**src/rtl/counter_4bit_pkg.sv**
```systemverilog
// Shared defaults for the counter_4bit timebase.
package counter_4bit_pkg;

    // Default counter width; instances may override within 1..32.
    localparam int unsigned DefaultWidth = 4;

    // Legal width range, kept here so integrators can check overrides.
    localparam int unsigned MinWidth = 1;
    localparam int unsigned MaxWidth = 32;

endpackage

```
**src/rtl/counter_4bit.sv**
```systemverilog
// Free-running binary up-counter with terminal-count flag and wrap pulse.
// Reset is synchronous and active-high on the legacy-named rstn port.
module counter_4bit
    import counter_4bit_pkg::*;
#(
    parameter int unsigned     WIDTH   = DefaultWidth,
    parameter logic [WIDTH-1:0] RST_VAL = '0
) (
    input  logic             clk,
    input  logic             rstn,
    output logic [WIDTH-1:0] count_out,
    output logic             tc,
    output logic             wrap
);

    localparam logic [WIDTH-1:0] MAX = {WIDTH{1'b1}};

    logic [WIDTH-1:0] count_q;
    logic             wrap_q;

    // Count and wrap state: synchronous reset, otherwise increment mod 2**WIDTH.
    always_ff @(posedge clk) begin
        if (rstn) begin
            count_q <= RST_VAL;
            wrap_q  <= 1'b0;
        end else begin
            count_q <= count_q + WIDTH'(1);
            // Flag the cycle that shows 0 after rolling over from MAX.
            wrap_q  <= (count_q == MAX);
        end
    end

    // Outputs: tc decodes the registered count directly, no extra stage.
    always_comb begin
        count_out = count_q;
        tc        = (count_q == MAX);
        wrap      = wrap_q;
    end

endmodule

```
**config.mk**
```make
export PLATFORM = asap7
export DESIGN_NAME = counter_4bit
export DESIGN_NICKNAME = d
export VERILOG_FILES = /design/src/rtl/counter_4bit_pkg.sv /design/src/rtl/counter_4bit.sv
export SDC_FILE = /design/constraint.sdc
export NUM_CORES = 1
export LEC_CHECK = 0
export BUFFER_PORTS_ARGS = -buffer_cell BUFx2_ASAP7_75t_R
export CAP_MARGIN = 40
export CORE_AREA = 1 1 5.1 5.3
export CORNER = BC
export DETAILED_ROUTE_END_ITERATION = 8
export DIE_AREA = 0 0 6.1 6.3
export PLACE_DENSITY = 0.46
export SKIP_CTS_REPAIR_TIMING = 1
export SLEW_MARGIN = 5
export SYNTH_ARGS = -nofsm -noshare
export SYNTH_HDL_FRONTEND = slang
export SYNTH_SLANG_ARGS = --single-unit
```
**constraint.sdc**
```tcl
# times in ps, capacitances in fF
create_clock -name clk -period 110 [get_ports clk]
set_input_delay 5.5 -clock clk [delete_from_list [all_inputs] [get_ports clk]]
set_output_delay 5.5 -clock clk [all_outputs]
set_load 10 [all_outputs]
```
**asap7_excerpts/config.mk**
```make
# Excerpt of asap7/config.mk
# A value set with ?= is a default, which the design's own settings replace.
export DONT_USE_CELLS          = *x1p*_ASAP7* *xp*_ASAP7*
export DONT_USE_CELLS          += SDF* ICG*
export PLACE_DENSITY ?= 0.60
export MIN_ROUTING_LAYER       ?= M2
export MIN_CLK_ROUTING_LAYER   ?= M4
export MAX_ROUTING_LAYER       ?= M7
```
**asap7_excerpts/tech.lef**
```lef
# Excerpt of asap7/lef/asap7_tech_1x_201209.lef
LAYER M2
  TYPE ROUTING ;
  DIRECTION HORIZONTAL ;
  WIDTH 0.018 ;
  PITCH 0.045 0.036 ;
END M2
LAYER M3
  TYPE ROUTING ;
  DIRECTION VERTICAL ;
  PITCH 0.036 ;
  WIDTH 0.018 ;
END M3
LAYER M4
  TYPE ROUTING ;
  DIRECTION HORIZONTAL ;
  PITCH 0.048 ;
  WIDTH 0.024 ;
END M4
LAYER M5
  TYPE ROUTING ;
  DIRECTION VERTICAL ;
  PITCH 0.048 ;
  WIDTH 0.024 ;
END M5
LAYER M6
  TYPE ROUTING ;
  DIRECTION HORIZONTAL ;
  PITCH 0.064 ;
  WIDTH 0.032 ;
END M6
LAYER M7
  TYPE ROUTING ;
  DIRECTION VERTICAL ;
  PITCH 0.064 ;
  WIDTH 0.032 ;
  TYPE ROUTING ;
  DIRECTION VERTICAL ;
END M7
# Excerpt of asap7/lef/asap7sc7p5t_28_R_1x_220121a.lef
SITE asap7sc7p5t
  CLASS CORE ;
  SIZE 0.054 BY 0.270 ;
END asap7sc7p5t
```
**asap7_excerpts/setRC.tcl**
```tcl
# Excerpt of asap7/setRC.tcl
# Resistance in kohm and capacitance in fF, per um of wire. Final timing uses extracted values instead.
set_layer_rc -layer M2 -resistance 4.62311E-02 -capacitance 1.84542E-01
set_layer_rc -layer M3 -resistance 3.63251E-02 -capacitance 1.53955E-01
set_layer_rc -layer M4 -resistance 2.03083E-02 -capacitance 1.89434E-01
set_layer_rc -layer M5 -resistance 1.93005E-02 -capacitance 1.71593E-01
set_layer_rc -layer M6 -resistance 1.18619E-02 -capacitance 1.76146E-01
set_layer_rc -layer M7 -resistance 1.25311E-02 -capacitance 1.47030E-01
set_wire_rc -signal -resistance 3.23151E-02 -capacitance 1.73323E-01
set_wire_rc -clock -resistance 5.13971E-02 -capacitance 1.44549E-01
```
**asap7_excerpts/cells.lib**
```liberty
/* Excerpt of the cell library that the flow read, with its values unchanged. Cells: for some kinds
   of gate, the type with the most total area after synthesis of the first run. It also covers part
   of the worst setup path after synthesis of the first run. Some of that path's arcs have their
   delay table, with only the index points near the path's slews and loads. Further tables are
   examples, with their first few index points only. Units and nominal conditions, the same in each
   file, are given once. Everything else is left out. */
/* asap7/lib/NLDM/asap7sc7p5t_INVBUF_RVT_FF_nldm_220122.lib.gz */
library (asap7sc7p5t_INVBUF_RVT_FF_nldm_211120) {
  delay_model : table_lookup;
  capacitive_load_unit (1,ff);
  leakage_power_unit : "1pW";
  time_unit : "1ps";
  voltage_unit : "1V";
  nom_temperature : 0;
  nom_voltage : 0.77;
  operating_conditions (PVT_0P77V_0C) {
    process : 1;
    temperature : 0;
    voltage : 0.77;
  }
  lu_table_template (delay_template_7x7_x1) {
    variable_1 : input_net_transition;
    variable_2 : total_output_net_capacitance;
  }
  cell (BUFx6f_ASAP7_75t_R) {
    area : 0.1458;
    leakage_power () {
      value : 260.93;
    }
    pin (Y) {
      direction : output;
      function : "A";
      max_capacitance : 184.32;
      timing () {
        related_pin : "A";
        timing_sense : positive_unate;
        timing_type : combinational;
        cell_fall (delay_template_7x7_x1) {
          index_1 ("10, 20");
          index_2 ("5.76, 11.52");
          values ( \
            "14.9841, 17.745", \
            "18.0847, 20.795" \
          );
        }
      }
    }
    pin (A) {
      direction : input;
      capacitance : 1.33316;
    }
  }
  cell (INVx1_ASAP7_75t_R) {
    area : 0.04374;
    leakage_power () {
      value : 32.6162;
    }
    pin (Y) {
      direction : output;
      function : "!A";
      max_capacitance : 46.08;
    }
    pin (A) {
      direction : input;
      capacitance : 0.683716;
    }
  }
}
/* asap7/lib/NLDM/asap7sc7p5t_OA_RVT_FF_nldm_211120.lib.gz */
library (asap7sc7p5t_OA_RVT_FF_nldm_211120) {
  cell (OA31x2_ASAP7_75t_R) {
    area : 0.2187;
    leakage_power () {
      value : 137.086;
    }
    pin (Y) {
      direction : output;
      function : "(A1 * B1) + (A2 * B1) + (A3 * B1)";
      max_capacitance : 92.16;
    }
    pin (A1) {
      direction : input;
      capacitance : 0.976859;
    }
    pin (A2) {
      direction : input;
      capacitance : 0.981166;
    }
    pin (A3) {
      direction : input;
      capacitance : 1.15869;
    }
    pin (B1) {
      direction : input;
      capacitance : 0.556164;
    }
  }
}
/* asap7/lib/NLDM/asap7sc7p5t_SIMPLE_RVT_FF_nldm_211120.lib.gz */
library (asap7sc7p5t_SIMPLE_RVT_FF_nldm_250407) {
  lu_table_template (delay_template_7x7) {
    variable_1 : input_net_transition;
    variable_2 : total_output_net_capacitance;
  }
  cell (NOR2x1_ASAP7_75t_R) {
    area : 0.08748;
    cell_leakage_power : 45.8729;
    leakage_power () {
      value : 45.8729;
    }
    pin (Y) {
      direction : output;
      function : "(!A * !B)";
      max_capacitance : 46.08;
      timing () {
        related_pin : "B";
        timing_sense : negative_unate;
        timing_type : combinational;
        cell_rise (delay_template_7x7) {
          index_1 ("5, 10, 20, 40");
          index_2 ("5.76, 11.52");
          values ( \
            "19.1487, 33.8854", \
            "20.7021, 35.4657", \
            "23.8618, 38.6546", \
            "30.0901, 45.1159" \
          );
        }
      }
    }
    pin (A) {
      direction : input;
      capacitance : 1.08944;
    }
    pin (B) {
      direction : input;
      capacitance : 1.10419;
    }
  }
  cell (OR3x2_ASAP7_75t_R) {
    area : 0.10206;
    pin (Y) {
      direction : output;
      function : "(A) + (B) + (C)";
      max_capacitance : 92.16;
      timing () {
        related_pin : "C";
        timing_sense : positive_unate;
        timing_type : combinational;
        cell_fall (delay_template_7x7) {
          index_1 ("5, 10");
          index_2 ("1.44, 2.88");
          values ( \
            "24.4282, 27.352", \
            "25.3237, 28.2422" \
          );
        }
      }
    }
    pin (A) {
      direction : input;
      capacitance : 0.654571;
    }
    pin (B) {
      direction : input;
      capacitance : 0.613134;
    }
    pin (C) {
      direction : input;
      capacitance : 0.643408;
    }
  }
}
/* asap7/lib/NLDM/asap7sc7p5t_SEQ_RVT_FF_nldm_220123.lib */
library (asap7sc7p5t_SEQ_RVT_FF_nldm_220123) {
  lu_table_template (delay_template_7x7) {
    variable_1 : input_net_transition;
    variable_2 : total_output_net_capacitance;
  }
  power_lut_template (passive_power_template_7x1) {
    variable_1 : input_transition_time;
  }
  cell (DFFHQNx1_ASAP7_75t_R) {
    area : 0.2916;
    leakage_power () {
      value : 150.698;
    }
    pin (QN) {
      direction : output;
      function : "IQN";
      max_capacitance : 46.08;
      timing () {
        related_pin : "CLK";
        timing_sense : non_unate;
        timing_type : rising_edge;
        cell_fall (delay_template_7x7) {
          index_1 ("5, 10, 20");
          index_2 ("0.72, 1.44");
          values ( \
            "32.221, 35.789", \
            "33.746, 37.3171", \
            "36.461, 40.0331" \
          );
        }
      }
    }
    pin (CLK) {
      direction : input;
      capacitance : 0.52201;
      internal_power () {
        when : "(!D * !QN)";
        fall_power (passive_power_template_7x1) {
          index_1 ("5, 10");
          values ( \
            "0.729938, 0.724046" \
          );
        }
      }
    }
    pin (D) {
      direction : input;
      capacitance : 0.62135;
    }
    ff (IQN,IQNN) {
      clocked_on : "CLK";
      next_state : "!D";
    }
  }
}
```
=== Yosys cells after proc, flatten, opt, wreduce, memory -nomap -nowiden ===
Index checks and enable logic that the tools add are counted.

* Add/sub/neg operators: 1
* Equality and inequality tests: 1

{| class="wikitable"
|+ Operator list
! operator !! count
|-
| 4-bit by 1-bit adder with 4-bit output (second input constant) || 1
|-
| 4-bit equality test (second input constant) || 1
|}

* Flip-flop bits (word level): 5
* Bits of input ports: 2
* Output and inout bits: 6

=== Depth between registers and ports, before layout ===
Gate-level depths: netlist of the first run.

* Depth after elaboration: 1
* Depth in mapped cells: 3
* Depth with buffers taken out: 2

=== Worst setup path before layout of the first run ===
No wires, ideal clock.

* Path type: register to output
* Start: register count_q[0] (netlist: count_out[0])
* End: output port tc
* Data arrival time: 108.8 ps
* Data required time: 104.5 ps
* Slack: -4.3 ps
* Stages on the path, launching flop included: 4
* Cells stage by stage: DFFHQNx1 -> BUFx6f -> OR3x2 -> NOR2x1

* Cells in the longest elaborated chain, start to end: 1

{| class="wikitable"
|+ RTL lines
! what !! line !! text
|-
| from (decl) || counter_4bit.sv:18 || <nowiki>logic [WIDTH-1:0] count_q;</nowiki>
|-
| from (signal assigned) || counter_4bit.sv:27 || <nowiki>count_q <= count_q + WIDTH'(1);</nowiki>
|-
| 4-bit equality test || counter_4bit.sv:36 || <nowiki>tc = (count_q == MAX);</nowiki>
|-
| to (decl) || counter_4bit.sv:12 || <nowiki>output logic tc,</nowiki>
|}

No other way between the ends.

=== Worst setup path in the final report of the first run ===
Same ends and word-level chain as after synthesis.

=== The excerpt's cells in the synthesized netlist of the first run ===
{| class="wikitable"
|+ Cells by type
! cell !! count !! total area (µm²)
|-
| DFFHQNx1 || 5 || 1.458
|-
| BUFx6f || 2 || 0.292
|-
| INVx1 || 6 || 0.262
|-
| NOR2x1 || 3 || 0.262
|-
| OA31x2 || 1 || 0.219
|-
| OR3x2 || 1 || 0.102
|-
| other types (8) || 9 || 1.021
|-
| all cells || 27 || 3.616
|}

=== Cell delays on the worst setup path before layout of the first run ===
No wires, ideal clock.

* Path type: register to output
* Launch clock arrival: 0.0 ps

{| class="wikitable"
|+ Arc by arc
! cell !! arc !! edges !! input transition (ps) !! output load (fF) !! cell delay (ps)
|-
| DFFHQNx1 || CLK to QN || rise to fall || 0.0 || 1.33 || 33.7
|-
| BUFx6f || A to Y || fall to fall || 16.7 || 6.82 || 17.5
|-
| OR3x2 || C to Y || fall to fall || 9.4 || 1.70 || 25.8
|-
| NOR2x1 || B to Y || fall to rise || 10.8 || 10.00 || 31.8
|}

* Data arrival time: 108.8 ps
* Data required time: 104.5 ps
* Slack: -4.3 ps

==> summary.md, run 1 <==
| Metric | Value |
|---|---|
| #FFs+latches synth | `5` |
| Cell with the most instances after synthesis | `INVx1` |
| Register area share after synthesis | `a little over 40%` |
| Critical path, cell by cell | `OR3x2, NOR2x2, BUFx6f` |
| Dpl hpwl | `around 53 um` |
| Worst skew pair latency | `~26 ps` |
| Commonest cells in the netlist | `6 x INVx1, 5 x DFFHQNx1, 3 x NOR2x1` |
| Fin crit share | `117.7%` |
| Hold Vio Cnt, Final | `0` |
| Share of cells above drive strength 1 | `approximately three quarters` |
| Placed Cells | `67` |
| Ys flop type | `DFFHQNx1` |
| Final GP Congestion | `0.4573` |
| Iteration-0 DRC Markers | `2` |
| Worst-Margin Slew | `about 34 ps` |
| Starting Density | `between 20% and 30%` |
| CTS tree | `built` |
| Core area | `approximately 16 um^2` |
| Mapped Cells | `27` |
| Crit path largest cell delay | `around 40 ps` |
| Uppermost routed layer | `M5` |
| Die ar. | `38.43 um^2` |
| Antenna Nets Post-Route | `0` |
| Worst flop-to-flop path startpoint | `count_out[2]` |
| Worst setup margin | `-19.45 ps` |
| Failing checks | `negative setup slack` |
| Crit path launch type | `flop` |
| Fmax | `between 7 and 8 GHz` |
| CTS H-tree lvls | `1` |
| Total Wirelength | `between 60 and 70 um` |
| Ant. Diodes | `0` |
| Layout area overhead | `82.25%` |
| GRT Total Usage | `under 10%` |
| Min-delay src | `rstn` |
| Crit path DAT | `approximately 120 ps` |
| Port bufs | `7` |
| Max_cap viols | `0` |
| Critical Path Source | `count_out[0]` |
| Min Tclk post-route | `between 100 and 150 ps` |
| Skew final | `about 0.46 ps` |
| Worst setup path category | `reg2out` |
| Max IR drop VDD | `slightly above 0.006 V` |
| Wl on M2 | `22 um` |
| Largest net degree at the start of global routing | `7` |
| Reg2reg end | `count_out[3]` |
| Final setup viols | `7` |
| Area leader, netlist | `DFFHQNx1` |
| Routed wl M4 | `approximately 4 um` |
| Maximum fanout along the worst path | `3` |
| Ys Warns | `1` |
| Mapped Nets | `29` |
| Unrepaired setup endpoints after global routing | `true` |
| Via count | `about 290` |
| GRT overflow | `0` |
| Area contributors post-synth | `DFFHQNx1 40%, BUFx6f 8.1%, INVx1 7.3%` |
| Num CTS Buffers | `3` |
| Vias in the first global route | `~280` |
| Vias per cell | `around 3.7` |
| Cell area after layout | `6.590 um^2` |
| Post-synth cell types | `14` |
| Async SR Flop Fraction | `0%` |
| Post-Layout Cell Count | `78` |
| CTS root buffer | `BUFx2` |
| Longest Clk Path Bufs | `2` |
| Slowest CP cell | `DFFHQNx1` |
| Synthesized area per cell | `0.1339 um^2` |
| Netlist Area Pre-Place | `roughly 3.6 um^2` |
| Max-slew headroom | `89.26%` |
| Top cell type's share of synthesized area | `between 40% and 50%` |
| WHS | `between 10 and 15 ps` |
| Register clock-pin slew on the reported worst setup and hold paths | `between 9 and 10 ps` |
| Status | `finished with violations` |
| # IOs | `8` |
| Worst-case reg-to-reg path depth | `5` |
| Total Nets Final | `a little over 50` |
| Leak Pwr | `~4.7 nW` |
| Worst hold path class | `in2reg` |
| DIE HEIGHT | `6.300 um` |
| Row cnt | `15` |
| Clock sink count | `5` |
| Crit path required time | `around 100 ps` |
| Reg2reg setup slack | `-8 ps` |
| Area post-placement | `5.234 um^2` |
| CP Capture Type | `output port` |
| Die W | `between 6 and 7 um` |
| First-pass GRT wire length | `between 100 and 150 um` |
| Routed wl M3 | `between 30 and 40 um` |
| DRC Markers | `0` |
| PD cells | `between 30000 and 40000 mW/mm^2` |
| DP Worst Slack | `-8.510 ps` |
| Setup crit end | `tc` |
| First-pass detailed-route iteration total | `2` |
| WL per Instance | `a little under 0.9 um` |
| Slew Limit Fails | `0` |
-- layer usage --
metal,vias up,global-route usage [%]
M7,-,0
M4,7,1.032
M1,122,-
M6,0,0
M5,0,3.808
M2,149,3.157
M3,14,4.475
-- layout by cell type, fill, tap and decap left out --
master,synthesis,routed
AND2x2,2,2
AND3x2,1,1
AOI211x1,1,1
BUFx2,0,8
BUFx3,0,9
BUFx6f,2,7
DFFHQNx1,5,5
INVx1,6,2
INVx2,1,5
NOR2x1,3,2
NOR2x2,0,1
OA31x2,1,1
OAI21x1,1,1
OR3x2,1,1
OR5x1,1,1
XOR2x2,1,1
-- how the worst min path moves through the flow --
stage,endpoint,slack [ps],depth (start not counted)
3_3_place_gp,count_out[3],16,2
4_1_cts,count_out[3],-12,2
6_report,count_out[3],12,4
2_1_floorplan,count_out[3],0.8,1
3_5_place_dp,count_out[3],17,2
5_1_grt,count_out[3],12,4
-- report_power, final --
part | total, W | switching, W | internal [W]
sequential | 0.0000757 | 0.00000213 | 0.0000736
clock | 0.0000764 | 0.0000288 | 0.0000476
combinational | 0.0000594 | 0.0000291 | 0.0000303
-- final cells by class --
| class | count | area, um^2 |
|---|---|---|
| clock buffer | 4 | 0.2916 |
| fill | 91 | 9.812 |
| inverter | 7 | 0.3791 |
| multi-input combinational | 12 | 1.487 |
| sequential | 5 | 1.458 |
| tap | 30 | 0.8748 |
| timing repair buffer | 20 | 2.100 |
-- kinds of logic (layout without fill, tap and decap cells) --
group	count (synthesis)	after routing	share of synthesized area, %
AO/OA/AOI/OAI	3	3	14.11
buffers and inverters	10	31	20.16
flip-flops	5	5	40.32
AND/OR/NAND/NOR	8	8	20.97
XOR/XNOR	1	1	4.435
-- sequential cells by signal (all words and copies together), names as in the netlist --
| signal | cells |
|---|---|
| count_out | 4 |
| wrap | 1 |
-- per-stage QoR --
stage	util [%]	setup TNS [ps]	power (W)
2_1_floorplan	-	0	0.0001143
3_3_place_gp	31.91	-19.44	0.0001219
3_5_place_dp	31.91	-22.71	0.0001223
4_1_cts	33.69	-93.91	0.0001983
5_1_grt	40.18	-64.42	0.0002183
6_report	40.18	-38.66	0.0002115
-- worst max-delay path: cells and delay by family, from the launching register on --
family	cells	cell delay (ps)
and+or+nand+nor	2	39
buffers and inverters	1	16
DFF	1	40
(Power assumes the default switching activity.)
==> inputs of run 2 (changes only) <==
- BUFFER_PORTS_ARGS: -buffer_cell BUFx2_ASAP7_75t_R -> unset
- DONT_BUFFER_PORTS: unset -> 1
- PLACE_DENSITY: 0.46 -> 0.42
==> run 2 against run 1 <==
  * The flow still finishes with violations (negative setup slack)
  * Hold slack got worse by 11 ps
  * Design area decreased by 2.9%
  * Global-route usage decreased by 0.29 points
  * Cell count decreased by 3.8%
  * Wire length decreased by 2.9%
  * Combinational power increased by 12%
  * Register-to-register slack got worse by 5 ps
  * Clock skew increased by 0.51 ps
  * Largest cell class unchanged
  * Largest power group is now sequential cells
  * Highest routed layer unchanged
==> summary.md, run 2 (synthesis results as in run 1) <==
| Metric | Value |
|---|---|
| First-pass GRT wire length | `about 93 um` |
| Port bufs | `0` |
| Core area | `~16 um^2` |
| Fin crit share | `121.9%` |
| Min Tclk post-route | `134.1 ps` |
| Crit path largest cell delay | `37 ps` |
| Register clock-pin slew on the reported worst setup and hold paths | `9 ps` |
| Dpl hpwl | `46.40 um` |
| Worst-Margin Slew | `around 65 ps` |
| Largest net degree at the start of global routing | `9` |
| Ant. Diodes | `0` |
| CTS root buffer | `BUFx2` |
| Vias per cell | `roughly 3.6` |
| GRT Total Usage | `2.212%` |
| Die ar. | `roughly 38 um^2` |
| Total Wirelength | `66 um` |
| Starting Density | `between 20% and 30%` |
| Hold Vio Cnt, Final | `0` |
| Clock sink count | `5` |
| Final setup viols | `7` |
| Max FFs per register | `4` |
| Layout area overhead | `77.01%` |
| CTS H-tree lvls | `1` |
| Skew final | `0.9736 ps` |
| PD cells | `34370 mW/mm^2` |
| Final GP Congestion | `roughly 0.46` |
| Worst hold path class | `in2reg` |
| Crit path DAT | `129 ps` |
| Leak Pwr | `4.293 nW` |
| Via count | `about 270` |
| Share of cells above drive strength 1 | `~73%` |
| Max IR drop VDD | `0.004530 V` |
| Critical path, cell by cell | `BUFx6f, OR3x2, NOR2x2` |
| Most frequent cells in the layout | `7 x BUFx6f, 7 x BUFx3, 6 x BUFx2` |
| Total Nets Final | `48` |
| Worst setup path category | `reg2out` |
| CTS tree | `built` |
| Max-slew headroom | `79.75%` |
| Worst setup margin | `-24.14 ps` |
| Maximum fanout along the worst path | `6` |
| Slowest CP cell | `DFFHQNx1` |
| Unrepaired setup endpoints after global routing | `true` |
| DRC Markers | `0` |
| Failing checks | `negative setup slack` |
| Final core occ | `39.02%` |
| Slew Limit Fails | `0` |
| Row cnt | `15` |
| DIE HEIGHT | `~6.3 um` |
| WL per Instance | `0.8800 um` |
| Worst skew pair latency | `about 26 ps` |
| First-pass detailed-route iteration total | `1` |
| GRT overflow | `0` |
| Status | `finished with violations` |
| Num CTS Buffers | `3` |
| CP Capture Type | `output port` |
| Antenna Nets Post-Route | `0` |
| Max_cap viols | `0` |
| DP Worst Slack | `-1.273 ps` |
| Fmax | `7.455 GHz` |
| Die W | `slightly above 6 um` |
| Longest Clk Path Bufs | `2` |
| # IOs | `8` |
| Crit path required time | `roughly 100 ps` |
| Crit path launch type | `flop` |
| Iteration-0 DRC Markers | `0` |
| Vias in the first global route | `between 200 and 250` |
| Fill cell count | `87` |
[run 2: worst paths after layout]
path,start,endpoint,slack (ps),cells after the start
setup reg to reg,count_out[0],count_out[1],-13,5
hold / removal,rstn,count_out[3],0.7,3
setup / recovery,count_out[0],tc,-24,3
hold reg to reg,count_out[3],wrap,53,2
[run 2: layer usage]
layer	wire length, um	share of wire, %	vias to the layer above	global-route usage, %
M7	0	0	-	0
M6	0	0	0	0
M5	5	7.6	0	3.047
M4	6	9.1	8	1.835
M3	33	50	14	2.929
M2	21	32	130	3.579
M1	-	-	116	-
[run 2: area by class of cell]
| type | instances | area [um^2] | share of cell area [%] |
|---|---|---|---|
| clock buffers | 4 | 0.2916 | 4.556 |
| repair buffers | 17 | 1.895 | 29.61 |
| well taps | 30 | 0.8748 | 13.67 |
| flip-flops and latches | 5 | 1.487 | 23.23 |
| inverters | 7 | 0.3645 | 5.695 |
| multi-input cells | 12 | 1.487 | 23.23 |
[run 2: where the power goes]
part            total, W  internal [W]  leakage [nW]  switching, W
Sequential     0.0000770     0.0000743         0.896    0.00000261
Combinational  0.0000666     0.0000364          3.22     0.0000302
Clock          0.0000764     0.0000476         0.174     0.0000288
[run 2: metrics by stage]
| step | TNS (ps) | cells | power [W] | area (um^2) | hold slack (ps) |
|---|---|---|---|---|---|
| 2_1_floorplan | 0 | 27 | 0.0001143 | 3.674 | 0.7649 |
| 3_3_place_gp | 0 | 61 | 0.0001209 | 4.928 | 1.170 |
| 3_5_place_dp | -1.273 | 61 | 0.0001212 | 4.928 | 1.398 |
| 4_1_cts | -77.95 | 65 | 0.0001974 | 5.220 | -27.32 |
| 5_1_grt | -105.8 | 75 | 0.0002272 | 6.401 | -0.04640 |
| 6_report | -80.17 | 75 | 0.0002200 | 6.401 | 0.6779 |
[run 2: worst max-delay path, delay by kind of cell (launching register included)]
kind / cells / cell delay (ps)
and+or+nand+nor: 2 / 48
DFF: 1 / 37
buffers and inverters: 1 / 16
==> inputs of run 3 (changes only) <==
- ABC_AREA: unset -> 1
- PLACE_DENSITY: 0.42 -> 0.39
==> run 3 against run 2 <==
  * The run still ends with negative setup slack unresolved
  * Cell count decreased by 1.3%
  * Clock power about the same
  * Setup slack improved by 12 ps
  * Critical endpoint unchanged
  * Highest routed layer unchanged
==> summary.md, run 3 <==
| Metric | Value |
|---|---|
| CTS H-tree lvls | `1` |
| Cell with the most instances after synthesis | `DFFHQNx1` |
| CP Capture Type | `output port` |
| Hold Vio Cnt, Final | `0` |
| Die ar. | `38.43 um^2` |
| Port bufs | `0` |
| Area post-placement | `~5.0 um^2` |
| GRT Total Usage | `1.961%` |
| Layout area overhead | `104.5%` |
| Delay-heaviest family, CP | `flip-flops` |
| Area of the multi-input gates | `~1.6 um^2` |
| Max IR drop VDD | `around 0.0059 V` |
| Slowest CP cell | `DFFHQNx2` |
| Final GP Congestion | `0.4634` |
| Wl on M2 | `between 20 and 25 um` |
| Share of cells above drive strength 1 | `about three quarters` |
| Register area share after synthesis | `44.44%` |
| Ys Warns | `1` |
| Fill cell count | `just under 90` |
| Antenna Nets Post-Route | `0` |
| CTS tree | `built` |
| Total Wirelength | `around 59 um` |
| Max FFs per register | `4` |
| Vias per cell | `3.270` |
| Row cnt | `15` |
| Crit path DAT | `about 120 ps` |
| Ant. Diodes | `0` |
| WL per Instance | `0.7973 um` |
| Worst-Margin Slew | `65.00 ps` |
| Commonest cells in the netlist | `5 x DFFHQNx1, 2 x INVx1, 2 x INVx2, 2 x INVx3, 2 x NOR2x2` |
| Netlist Area Pre-Place | `around 3.3 um^2` |
| Worst skew pair latency | `between 20 and 30 ps` |
| Post-synth cell types | `15` |
| Longest Clk Path Bufs | `2` |
| Top cell type's share of synthesized area | `44.44%` |
| Core area | `approximately 16 um^2` |
| Mapped Cells | `23` |
| Slew Limit Fails | `0` |
| Die W | `6.100 um` |
| Status | `finished with violations` |
| GRT overflow | `0` |
| First-pass detailed-route iteration total | `2` |
| #FFs+latches synth | `5` |
| Area contributors post-synth | `DFFHQNx1 44%, NOR2x2 8.9%, XOR2x1 5.3%` |
| Max_cap viols | `0` |
| Maximum fanout along the worst path | `4` |
| DIE HEIGHT | `approximately 6.3 um` |
| DRC Markers | `0` |
| PD cells | `between 30000 and 40000 mW/mm^2` |
| Min Tclk post-route | `~120 ps` |
| Skew final | `0.9168 ps` |
| Dpl hpwl | `~44 um` |
| Register clock-pin slew on the reported worst setup and hold paths | `between 8 and 9 ps` |
| Iteration-0 DRC Markers | `8` |
| Max-slew headroom | `79.69%` |
| Routed wl M3 | `25 um` |
| Via count | `~240` |
| Async SR Flop Fraction | `0%` |
| Failing checks | `negative setup slack` |
| Worst setup path category | `reg2out` |
| Clock sink count | `5` |
| Fin crit share | `111.3%` |
| Crit path largest cell delay | `about 47 ps` |
| # IOs | `8` |
| Fmax | `between 8 and 9 GHz` |
| Num CTS Buffers | `3` |
| Area leader, netlist | `DFFHQNx1` |
| Buf/Inv on CP | `0` |
| Setup Total Neg Slack | `-39.27 ps` |
| Sequential cell area | `between 1.5 and 2 um^2` |
| First-pass GRT wire length | `a little over 80 um` |
| Worst setup margin | `-12.40 ps` |
| Leak Pwr | `about 4.8 nW` |
| Routed wl M4 | `roughly 9 um` |
| Critical path, cell by cell | `NOR2x2, AND3x4` |
| Final setup viols | `6` |
| Mapped Nets | `25` |
| Synthesized area per cell | `approximately 0.14 um^2` |
| Crit path launch type | `flop` |
| Largest net degree at the start of global routing | `5` |
| Vias in the first global route | `~220` |
| Starting Density | `about a fifth` |
| Unrepaired setup endpoints after global routing | `true` |
| Ys flop type | `DFFHQNx1` |
| Most frequent cells in the layout | `7 x BUFx6f, 7 x BUFx3, 6 x BUFx2` |
| Cell area after layout | `~6.7 um^2` |
| CTS root buffer | `BUFx2` |
| Total Nets Final | `47` |
| Worst hold path class | `in2reg` |
| Crit path required time | `between 100 and 150 ps` |
-- run 3: layer usage --
layer  share of wire (%)  GRT usage, %
M5                   1.7         1.632
M2                    39         3.163
M7                     0             0
M6                     0             0
M4                    15         2.867
M3                    42         2.522
-- run 3: worst paths after layout --
path / start / to / slack [ps] / cells past startpoint
max: count_out[1] / tc / -12 / 2
min: rstn / count_out[3] / 2 / 3
max reg2reg: count_out[0] / count_out[1] / -5 / 5
min reg2reg: count_out[3] / wrap / 52 / 2
-- run 3: tightest hold or removal path: stages --
cell     delay (ps)
BUFx2            10
BUFx2            16
AOI21x1           7
-- run 3: kinds of logic (layout without fill, tap and decap cells) --
group                     after synthesis  after routing  synth area share (%)
xor gates and xnor gates                1              1                 5.333
buffers and inverters                   6             27                 10.67
AOI/OAI and AO/OA                       2              2                 7.111
and+or+nand+nor                         9              9                 32.44
DFF                                     5              5                 44.44
-- run 3: power breakdown --
group          internal (W)  total (W)  switching (W)
Sequential        0.0000737  0.0000777     0.00000397
Clock             0.0000476  0.0000766      0.0000290
Combinational     0.0000316  0.0000608      0.0000292
-- run 3: cell type report --
type,count,area share [%]
clock buffers,4,4.348
repair buffers,17,30.43
flip-flops and latches,5,22.39
multi-input cells,12,23.70
inverters,6,6.087
well taps,30,13.04
-- run 3: per-stage QoR --
stage	power (W)	hold slack, ps	std cells	worst slack, ps	utilization (%)
after floorplan	0.0001059	0.2344	23	-0.9516	-
after CTS	0.0001949	-27.63	63	-17.12	32.53
final	0.0002151	2.024	74	-12.40	40.89
after global routing	0.0002191	2.278	74	-15.68	40.89
after global placement	0.0001189	0.7762	59	2.938	30.76
after detailed placement	0.0001190	1.099	59	3.030	30.76
